**config.mk**
```make
export PLATFORM = asap7
export DESIGN_NAME = quad_decoder
export DESIGN_NICKNAME = d
export VERILOG_FILES = /design/src/rtl/quad_pkg.sv /design/src/rtl/quad_sync_filt.sv /design/src/rtl/quad_decoder.sv
export SDC_FILE = /design/constraint.sdc
export NUM_CORES = 1
export LEC_CHECK = 0
export BUFFER_PORTS_ARGS = -buffer_cell BUFx2_ASAP7_75t_R
export CORE_ASPECT_RATIO = 2
export CORE_MARGIN = 1
export CORE_UTILIZATION = 45
export CORNER = TC
export DETAILED_ROUTE_END_ITERATION = 6
export MAX_ROUTING_LAYER = M5
export PLACE_DENSITY = 0.68
export SLEW_MARGIN = 10
export SYNTH_ARGS = -nofsm -noshare
export SYNTH_HDL_FRONTEND = slang
export SYNTH_SLANG_ARGS = --single-unit
```
**constraint.sdc**
```tcl
# times in ps, capacitances in fF
create_clock -name clk -period 990 [get_ports clk]
set_clock_uncertainty 10 [all_clocks]
set_input_delay 198 -clock clk [delete_from_list [all_inputs] [get_ports clk]]
set_output_delay 198 -clock clk [all_outputs]
set_load 2 [all_outputs]
```
**src/rtl/quad_pkg.sv**
```systemverilog
// Shared types and decode helper for the quadrature decoder.
// Phase codes are {a,b}. Forward (up) order is 00 -> 10 -> 11 -> 01 -> 00.
package quad_pkg;

   typedef enum logic [1:0] {
      S_FILL = 2'd0,
      S_ARM  = 2'd1,
      S_RUN  = 2'd2
   } state_t;

   localparam logic [1:0] PH_00 = 2'b00;
   localparam logic [1:0] PH_10 = 2'b10;
   localparam logic [1:0] PH_11 = 2'b11;
   localparam logic [1:0] PH_01 = 2'b01;

   typedef struct packed {
      logic valid;
      logic up;
      logic illegal;
   } qstep_t;

   // Classify one transition between consecutive phase codes
   function automatic qstep_t qstep(input logic [1:0] prev, input logic [1:0] cur);
      qstep_t     r;
      logic [1:0] nxt_up;
      r = '0;
      case (prev)
         PH_00:   nxt_up = PH_10;
         PH_10:   nxt_up = PH_11;
         PH_11:   nxt_up = PH_01;
         default: nxt_up = PH_00;
      endcase
      if ((prev ^ cur) == 2'b11) begin
         r.illegal = 1'b1;
      end else if (prev != cur) begin
         r.valid = 1'b1;
         r.up    = (cur == nxt_up);
      end
      return r;
   endfunction

endpackage

```
**src/rtl/quad_sync_filt.sv**
```systemverilog
// Two-flop synchroniser for the A/B phases, plus an optional stability filter
// enabled by defining QDEC_FILTER_EN (a new code is accepted after FILT_CYC stable cycles).
module quad_sync_filt #(
   parameter int FILT_CYC = 3
) (
   input  logic       clk,
   input  logic       rst,
   input  logic       a_in,
   input  logic       b_in,
   output logic [1:0] cur
);

   if (FILT_CYC < 1) begin : g_bad_filt
      $error("FILT_CYC must be at least 1");
   end

   logic [1:0] sync1_q;
   logic [1:0] sync2_q;

   always_ff @(posedge clk) begin
      if (rst) begin
         sync1_q <= 2'b00;
         sync2_q <= 2'b00;
      end else begin
         sync1_q <= {a_in, b_in};
         sync2_q <= sync1_q;
      end
   end

`ifdef QDEC_FILTER_EN
   localparam int CW = $clog2(FILT_CYC + 1);
   localparam logic [CW-1:0] FILT_MAX = CW'(FILT_CYC);

   logic [1:0]    cand_q;
   logic [1:0]    cur_q;
   logic [CW-1:0] cnt_q;
   logic [CW-1:0] cnt_d;

   // Run length of the current differing value, restarting whenever it changes
   always_comb begin
      cnt_d = (sync2_q == cand_q) ? cnt_q + 1'b1 : {{(CW-1){1'b0}}, 1'b1};
   end

   always_ff @(posedge clk) begin
      if (rst) begin
         cand_q <= 2'b00;
         cur_q  <= 2'b00;
         cnt_q  <= '0;
      end else begin
         cand_q <= sync2_q;
         if (sync2_q == cur_q) begin
            cnt_q <= '0;
         end else if (cnt_d >= FILT_MAX) begin
            cur_q <= sync2_q;
            cnt_q <= '0;
         end else begin
            cnt_q <= cnt_d;
         end
      end
   end

   assign cur = cur_q;
`else
   assign cur = sync2_q;
`endif

endmodule

```
**src/rtl/quad_decoder.sv**
```systemverilog
// Quadrature A/B decoder with wrapping position counter, load, and sticky error flag.
// QDEC_FILTER_EN adds an input stability filter in quad_sync_filt.
module quad_decoder
   import quad_pkg::*;
#(
   parameter int WIDTH    = 8,
   parameter int FILT_CYC = 3
) (
   input  logic             clk,
   input  logic             rst,
   input  logic             a_in,
   input  logic             b_in,
   input  logic             load,
   input  logic [WIDTH-1:0] load_val,
   input  logic             clr_err,
   output logic [WIDTH-1:0] pos,
   output logic             dir,
   output logic             step,
   output logic             err
);

   // Arming waits until cur reflects the real inputs, including filter delay
`ifdef QDEC_FILTER_EN
   localparam int FILL_CYC = 2 + FILT_CYC;
`else
   localparam int FILL_CYC = 2;
`endif
   localparam int FW = $clog2(FILL_CYC + 1);
   localparam logic [FW-1:0] FILL_LAST = FW'(FILL_CYC - 1);

   logic [1:0]       cur_w;
   logic [1:0]       prev_q;
   state_t           state_q, state_d;
   logic [FW-1:0]    fill_cnt_q;
   logic             run_en;
   qstep_t           qs;
   logic [WIDTH-1:0] pos_q, pos_d;
   logic             dir_q, dir_d;
   logic             step_q, step_d;
   logic             err_q, err_d;

   quad_sync_filt #(.FILT_CYC(FILT_CYC)) u_sync (
      .clk  (clk),
      .rst  (rst),
      .a_in (a_in),
      .b_in (b_in),
      .cur  (cur_w)
   );

   always_ff @(posedge clk) begin
      if (rst) begin
         state_q    <= S_FILL;
         fill_cnt_q <= '0;
      end else begin
         state_q <= state_d;
         if (state_q == S_FILL) fill_cnt_q <= fill_cnt_q + 1'b1;
      end
   end

   always_comb begin
      state_d = state_q;
      case (state_q)
         S_FILL:  if (fill_cnt_q == FILL_LAST) state_d = S_ARM;
         S_ARM:   state_d = S_RUN;
         S_RUN:   state_d = S_RUN;
         default: state_d = S_FILL;
      endcase
   end

   always_comb begin
      run_en = (state_q == S_RUN);
   end

   assign qs = qstep(prev_q, cur_w);

   always_comb begin
      pos_d  = pos_q;
      dir_d  = dir_q;
      step_d = 1'b0;
      err_d  = clr_err ? 1'b0 : err_q;
      if (run_en) begin
         if (qs.illegal) begin
            err_d = 1'b1;
         end else if (qs.valid && !load) begin
            pos_d  = qs.up ? pos_q + 1'b1 : pos_q - 1'b1;
            dir_d  = qs.up;
            step_d = 1'b1;
         end
      end
      if (load) pos_d = load_val;
   end

   always_ff @(posedge clk) begin
      if (rst) begin
         prev_q <= 2'b00;
         pos_q  <= '0;
         dir_q  <= 1'b0;
         step_q <= 1'b0;
         err_q  <= 1'b0;
      end else begin
         prev_q <= cur_w;
         pos_q  <= pos_d;
         dir_q  <= dir_d;
         step_q <= step_d;
         err_q  <= err_d;
      end
   end

   assign pos  = pos_q;
   assign dir  = dir_q;
   assign step = step_q;
   assign err  = err_q;

endmodule
```
==> results of run 1 <==
[per-stage QoR]
stage	area [um2]	power (mW)	utilization
after CTS	21.2	0.0710	0.568
after floorplan	17.2	0.0476	-
after global routing	21.2	0.0727	0.568
after global placement	20.5	0.0505	0.550
after detailed placement	20.5	0.0505	0.550
final	21.2	0.0706	0.568
[final cells by class]
type                    count  area share
multi-input cells          90       0.469
flip-flops and latches     21       0.289
well taps                  64      0.0881
repair buffers             24      0.0826
inverters                  19      0.0399
clock buffers               4      0.0310
[sequential cells by signal, summed over array words and instances (netlist names), 2 cells and up]
register	flops
u_sync.sync1_q	2
state_q	2
u_sync.cur	2
pos	8
prev_q	2
fill_cnt_q	2
[final timing paths]
path / startpoint / to / cells after the start
setup / recovery: pos[0] / pos[0] / 2
setup reg to reg: u_sync.cur[0] / pos[4] / 9
hold / removal: u_sync.sync1_q[1] / u_sync.cur[1] / 1
hold reg to reg: u_sync.sync1_q[1] / u_sync.cur[1] / 1
[power breakdown]
| part | total (mW) | internal [mW] | switching [mW] |
|---|---|---|---|
| clock | 0.0212 | 0.0131 | 0.00808 |
| combinational | 0.0186 | 0.00984 | 0.00877 |
| sequential | 0.0308 | 0.0285 | 0.00234 |
| total | 0.0706 | 0.0514 | 0.0192 |
[layout by cell type (no fill, tap or decap), types with 2 or more instances in the layout]
cell type   n
DFFHQNx1   21
XOR2x2      3
AND5x1      2
INVx1      18
OR3x1       3
AO32x1      2
AND2x2      9
OAI21x1     3
OR2x2       3
OA21x2      8
NOR2x1      7
AND3x1     12
XNOR2x1     5
AO21x2      2
AOI21x1     2
AND4x1      3
BUFx2      27
AO21x1      6
OA211x2     7
XNOR2x2     4
[logic make-up (layout without fill, tap and decap cells)]
group,count (synthesis),after routing,synth area share
buffers and inverters,23,47,0.0661
adders and majority gates,1,1,0.0119
xor gates and xnor gates,12,12,0.116
AOI/OAI and AO/OA,31,31,0.193
and+or+nand+nor,46,46,0.257
DFF,21,21,0.356
[per-layer routing]
layer  vias to the layer above  global-route usage  wire length (um)
M7                           -                   -                 0
M6                           0                   -                 0
M5                           0              0.0204                11
M4                          18              0.0109                20
M3                          74               0.127               152
M2                         607               0.124               119
M1                         495                   -                 -
==> flow_summary.yaml, run 1 <==
outcome:
  status: "completed"
worst_setup_path:
  rrSetupSlack_ps: 633
  worstSetupEndpointType: "primary output"
  cp_max_fo: 5
  crit_slowest_cell: "DFFHQNx1"
  cpPeakStageDelay_ps: 75
  crit_buf_inv: 2
  critPathTopFamily: "flip-flops"
  critPathArrivalTime_ps: 184
  worstSetupPathType: "reg -> out"
  required_ps: 782
  cp_cell_sequence: "INVx1, BUFx2"
  start_kind: "flip-flop"
timing:
  max_freq_mhz: 2550
  setup_ws_ps: 598
  timing.final.crit_share: 0.396
  setup_viol: 0
  fin_setup_tns_ps: 0
  slew_headroom: 0.707
  slew_viol_final: 0
  finalHoldWorstSlack_ps: 37.6
  tightest_slew_ps: 93.7
  fin_crit_ps: 392
  hold_viol_final: 0
  rsz0062_at_grt: "no"
synthesis:
  synthTopCellsByArea: "DFFHQNx1 (36%), AND3x1 (6.1%), XNOR2x1 (5.1%), OA211x2 (4.7%), OA21x2 (4.7%)"
  synth_cells: 134
  synthTopCellsByCount: "DFFHQNx1 (21), INVx1 (18), AND3x1 (12)"
  syn_nets: 149
  ys_warn_count: 1
  yosysMostFrequentCell: "DFFHQNx1"
  async_flop_share: 0
  synth-seq-cells: 21
  seq_area_frac_synth: 0.356
  synth.cell_area_um2: 17.2
  synth_top_flop_cell: "DFFHQNx1"
  synth.avg_cell_area_um2: 0.128
  synth_top_area_frac: 0.356
  yosysTopAreaCell: "DFFHQNx1"
  synth.distinct_cells: 30
clock_network:
  clk_pin_slew_ps: 39
  clock-root-buffer: "BUFx2"
  htreeDepth: 1
  cts_setup_buffers: 0
  cts_resized: 0
  clockBufferDepth: 2
  clkLatencyLatePin_ps: 48
  clock-sinks: 21
  cts_tree: "built"
  ctsHoldBuffers: 0
  cts_buffers: 3
floorplan:
  row_count: 32
  fp.dieW_um: 6.37
  core_area_um2: 37.3
  die-area_um2: 68.5
  ioPinCount: 25
  die_y_um: 10.7
  start_util: 0.461
drt:
  drt-vias-per-instance: 5.38
  dr.pass1.iters: 2
  routedWlPerCell_um: 1.37
  route.detailed.drc: 0
  vias: 1194
  drt_iter0_drc: 32
  final_antenna_net_count: 0
  drt_wl_total_um: 304
placement:
  hpwl_um: 243
  place.gp.congestion: 0.543
  dp_cells: 218
  dp_slack_ps: 614
  io_buffers: 24
final_layout:
  antennaDiodeCount: 0
  syn2layout_area_growth_pct: 23.1
  drive_above_1_share: 0.430
  fill_cells: 206
  regArea_um2: 6.12
  multi_input_area_um2: 9.94
  instances_no_fill: 222
  nets: 174
hold_path:
  hold_path_class: "reg -> reg"
global_route:
  grt_overflow: 0
  grt_usage: 0.0761
  grt_max_degree: 16
  grt_pass1_wl_um: 514
  grt_pass1_vias: 1196
power:
  power_leakage_nw: 17.4
  vdd_drop_max_uv: 1330
  p_per_area_mw_per_mm2: 3330
job:
  drv_cap: 0
No activity file was read; power rests on OpenSTA's default activity.
==> run 2: changes to the inputs <==
==> constraint.sdc (replaced) <==
# times in ps, capacitances in fF
create_clock -name clk -period 390 [get_ports clk]
set_clock_uncertainty 10 [all_clocks]
set_input_delay 78 -clock clk [delete_from_list [all_inputs] [get_ports clk]]
set_output_delay 78 -clock clk [all_outputs]
set_load 2 [all_outputs]
==> run 2 against run 1 <==
Non-clock buffer count unchanged. Register-to-register slack lost 590 ps. Clock-buffer cell count did not move. Sequential share of layout area stayed put. Power increased to 2.5 times the previous value. Flip-flop and latch count unchanged. Combinational power grew to 2.5 times the previous value. Sequential power rose to 2.5 times the previous value. Critical path type is now reg -> reg. Largest power group unchanged. Worst hold slack lost 7.8 ps.
==> flow_summary.yaml, run 2 (same netlist as run 1, synthesis figures left out) <==
clock_network:
  ctsHoldBuffers: 0
  clock-sinks: 21
  cts_setup_buffers: 0
  cts_buffers: 3
  htreeDepth: 1
  clkLatencyLatePin_ps: 49
  clk_pin_slew_ps: 40
  cts_resized: 0
  clockBufferDepth: 2
  cts_tree: "built"
  clock-root-buffer: "BUFx2"
placement:
  io_buffers: 24
  place.gp.congestion: 0.558
  hpwl_um: 240
drt:
  m3_length_um: 156
  wl_m4_um: 22
  dr.pass1.iters: 4
  drt_wl_total_um: 302
  drt_iter0_drc: 28
  m2Wirelength_um: 111
  vias: 1198
  routedWlPerCell_um: 1.36
  route.detailed.drc: 0
  final_antenna_net_count: 0
  drt-vias-per-instance: 5.40
timing:
  slew_viol_final: 0
  setup_viol: 0
  tightest_slew_ps: 99.4
  hold_viol_final: 0
  slew_headroom: 0.689
  timing.final.crit_share: 0.895
  max_freq_mhz: 2860
  fin_setup_tns_ps: 0
  fin_crit_ps: 349
  rsz0062_at_grt: "no"
power:
  p_per_area_mw_per_mm2: 8490
  fin_total_pwr_uw: 180
  vdd_drop_max_uv: 3150
  power_leakage_nw: 17.4
final_layout:
  fill_cells: 218
  syn2layout_area_growth_pct: 23.1
  final_common_cell: "BUFx2"
  largest_register_ffs: 8
  final_cell_mix: "BUFx2 (27), DFFHQNx1 (21), INVx1 (18), AND3x1 (12), AND2x2 (9)"
  drive_above_1_share: 0.430
  nets: 174
  antennaDiodeCount: 0
global_route:
  grt_usage: 0.0761
  grt_max_degree: 16
  grt_overflow: 0
  grt_pass1_wl_um: 515
  grt_pass1_vias: 1219
floorplan:
  die_y_um: 10.7
  die-area_um2: 68.5
  ioPinCount: 25
  row_count: 32
  fp.dieW_um: 6.37
  start_util: 0.461
  core_area_um2: 37.3
worst_setup_path:
  critPathArrivalTime_ps: 377
  worstSetupEndpointType: "flip-flop"
  worstSetupPathType: "reg -> reg"
  cp_max_fo: 5
  start_kind: "flip-flop"
  required_ps: 418
hold_path:
  hold_path_class: "in -> reg"
outcome:
  status: "completed"
job:
  drv_cap: 0
[run 2: final timing paths]
kind | startpoint | to | slack, ps | depth (start not counted)
setup / recovery | u_sync.cur[0] | pos[4] | 41 | 9
hold / removal | a_in | u_sync.sync1_q[1] | 30 | 2
setup reg to reg | u_sync.cur[0] | pos[4] | 41 | 9
hold reg to reg | u_sync.sync1_q[1] | u_sync.cur[1] | 38 | 1
[run 2: critical path: stages, from the launching register on]
cell and delay, ps:
DFFHQNx1 78, XNOR2x2 50, NAND2x1 19, INVx2 15, FAx1 38, INVx1 20
OA211x2 41, OA211x2 34, XNOR2x1 12, AO21x1 20
[run 2: report_power, final]
part	internal, mW	switching (mW)
registers	0.0722	0.00606
logic	0.0250	0.0220
clock network	0.0333	0.0213
total	0.131	0.0493
[run 2: per-stage QoR]
step	cell area (um2)	instances	hold WS, ps	util	worst slack [ps]
2_1_floorplan	17.2	134	38.8	-	58.6
3_3_place_gp	20.5	218	39.5	0.550	51.0
3_5_place_dp	20.5	218	40.1	0.550	46.2
4_1_cts	21.2	222	29.7	0.568	44.0
5_1_grt	21.2	222	25.9	0.568	30.1
6_report	21.2	222	29.8	0.568	40.9
[run 2: area by class of cell]
type	count	area [um2]	area share
clock buffers	4	0.656	0.0310
inverters	19	0.846	0.0399
multi-input cells	90	9.94	0.469
flip-flops and latches	21	6.12	0.289
well taps	64	1.87	0.0881
repair buffers	24	1.75	0.0826
[run 2: layer usage]
metal | up-vias | share of wire | global-route usage
M7 | - | 0 | -
M6 | 0 | 0 | -
M5 | 0 | 0.040 | 0.0210
M4 | 12 | 0.073 | 0.0121
M3 | 74 | 0.52 | 0.124
M2 | 618 | 0.37 | 0.126
M1 | 494 | - | -
==> run 3: changes to the inputs <==
--- a/config.mk
+++ b/config.mk
@@ -16,4 +16,6 @@
 export SLEW_MARGIN = 10
 export SYNTH_ARGS = -nofsm -noshare
 export SYNTH_HDL_FRONTEND = slang
+export SYNTH_HIERARCHICAL = 1
+export SYNTH_MINIMUM_KEEP_SIZE = 0
 export SYNTH_SLANG_ARGS = --single-unit
==> constraint.sdc (replaced) <==
# times in ps, capacitances in fF
create_clock -name clk -period 360 [get_ports clk]
set_clock_uncertainty 10 [all_clocks]
set_input_delay 72 -clock clk [delete_from_list [all_inputs] [get_ports clk]]
set_output_delay 72 -clock clk [all_outputs]
set_load 2 [all_outputs]
==> run 3 against run 2 <==
Die area grew 1.1%. Non-clock buffer count is the same. Critical path depth is the same.
==> flow_summary.yaml, run 3 <==
drt:
  drt-vias-per-instance: 5.34
  dr.pass1.iters: 2
  wl_m4_um: 17
  routedWlPerCell_um: 1.43
  drt_wl_total_um: 316
  m2Wirelength_um: 107
  vias: 1180
  final_antenna_net_count: 0
  route.detailed.drc: 0
  m3_length_um: 178
  drt_iter0_drc: 15
floorplan:
  row_count: 32
  die-area_um2: 69.2
  fp.dieW_um: 6.40
  ioPinCount: 25
  die_y_um: 10.8
  start_util: 0.462
  core_area_um2: 37.8
clock_network:
  clk_pin_slew_ps: 36
  cts_setup_buffers: 0
  ctsHoldBuffers: 0
  cts_resized: 0
  htreeDepth: 1
  clock-root-buffer: "BUFx2"
  clockBufferDepth: 2
  cts_buffers: 3
  cts_tree: "built"
  clkLatencyLatePin_ps: 48
  clock-sinks: 21
worst_setup_path:
  start_kind: "flip-flop"
  cp_max_fo: 5
  worstSetupPathType: "reg -> reg"
  worstSetupEndpointType: "flip-flop"
  crit_slowest_cell: "DFFHQNx1"
  critPathLaunch: "u_sync/cur[1]"
  cp_cell_sequence: "INVx1, XNOR2x2, AND2x4, FAx1, INVx1, OA211x2, OA211x2, XNOR2x1, AO21x2"
  r2r-start: "u_sync/cur[1]"
  critPathArrivalTime_ps: 375
  cpPeakStageDelay_ps: 55
  required_ps: 387
  critPathTopFamily: "compound AO/OA/AOI/OAI gates"
  crit_buf_inv: 2
synthesis:
  synthTopCellsByCount: "DFFHQNx1 (21), INVx1 (20), AND2x2 (10), AND3x1 (10), OA211x2 (8)"
  seq_area_frac_synth: 0.351
  synth.avg_cell_area_um2: 0.132
  async_flop_share: 0
  synth-seq-cells: 21
  synth.distinct_cells: 31
  yosysTopAreaCell: "DFFHQNx1"
  synth_top_flop_cell: "DFFHQNx1"
  synth.cell_area_um2: 17.5
  ys_warn_count: 33
  yosysMostFrequentCell: "DFFHQNx1"
  synthTopCellsByArea: "DFFHQNx1 (35%), XNOR2x2 (5.5%), OA211x2 (5.3%), AND2x2 (5.0%), AND3x1 (5.0%)"
  syn_nets: 147
  synth_cells: 132
  synth_top_area_frac: 0.351
job:
  drv_cap: 0
power:
  p_per_area_mw_per_mm2: 7920
  vdd_drop_max_uv: 1770
  fin_total_pwr_uw: 167
  power_leakage_nw: 17.5
timing:
  hold_viol_final: 0
  timing.final.crit_share: 0.964
  fin_crit_ps: 347
  tightest_slew_ps: 103
  max_freq_mhz: 2880
  setup_viol: 0
  slew_headroom: 0.677
  rsz0062_at_grt: "no"
  slew_viol_final: 0
  fin_setup_tns_ps: 0
global_route:
  grt_max_degree: 16
  grt_overflow: 0
  grt_pass1_vias: 1183
  grt_pass1_wl_um: 511
  grt_usage: 0.0773
final_layout:
  largest_register_ffs: 8
  final_cell_mix: "BUFx2 (28), DFFHQNx1 (21), INVx1 (20), AND2x2 (10), AND3x1 (10)"
  final_common_cell: "BUFx2"
  syn2layout_area_growth_pct: 21.1
  antennaDiodeCount: 0
  drive_above_1_share: 0.465
  nets: 173
placement:
  place.gp.congestion: 0.577
  io_buffers: 24
  hpwl_um: 256
hold_path:
  hold_path_class: "in -> reg"
  min_from: "a_in"
outcome:
  status: "completed"
run 3: changes by cell type after synthesis, sizes merged, moves of 2 or more:
cell	change
AND2	+4
OA21	-2
INV	+2
XNOR2	+2
AND4	-2
AND3	-2
NOR2	-3
OAI22	+2
OAI21	-2
run 3: final timing paths:
check                       to  slack, ps  cells after the start
max reg2reg             pos[4]         13                      9
max                     pos[4]         13                      9
min reg2reg      u_sync/cur[1]         40                      1
min          u_sync/sync1_q[1]         26                      2
run 3: cell families (layout without fill, tap and decap cells):
family / after synthesis / in the layout / synth area share
buffers and inverters: 24 / 49 / 0.0660
xor gates and xnor gates: 14 / 14 / 0.134
and+or+nand+nor: 43 / 43 / 0.256
DFF: 21 / 21 / 0.351
AOI/OAI and AO/OA: 29 / 29 / 0.181
adders and majority gates: 1 / 1 / 0.0117
run 3: through the flow:
step	hold WS [ps]	setup WS, ps	instances	util	area, um2
after floorplan	37.7	31.9	132	-	17.5
after global placement	39.5	25.0	217	0.552	20.8
after detailed placement	40.8	16.3	217	0.552	20.8
after CTS	25.6	13.6	221	0.559	21.1
after global routing	24.0	2.95	221	0.559	21.1
final	26.3	12.8	221	0.559	21.1
run 3: layer usage:
metal / part of all wire / GRT usage / up-vias
M2: 0.34 / 0.105 / 629
M7: 0 / - / -
M4: 0.054 / 0.0138 / 13
M6: 0 / - / 0
M3: 0.56 / 0.143 / 56
M5: 0.038 / 0.0216 / 0
M1: - / - / 482
run 3: worst reg2reg max path: stages, from the launching register on:
cell and delay, ps:
DFFHQNx1 55, INVx1 26, XNOR2x2 48, AND2x4 27, FAx1 36, INVx1 20
OA211x2 44, OA211x2 35, XNOR2x1 13, AO21x2 24
run 3: layout make-up:
class                   count  area [um2]
clock buffers               4       0.292
well taps                  64        1.87
repair buffers             24        1.75
multi-input cells          87        10.2
fillers                   216        16.7
inverters                  21       0.933
flip-flops and latches     21        6.12
run 3: power breakdown:
group / switching (mW) / internal, mW / leakage, nW
sequential: 0.00619 / 0.0781 / 4.71
clock: 0.0211 / 0.0114 / 0.273
combinational: 0.0238 / 0.0268 / 12.5
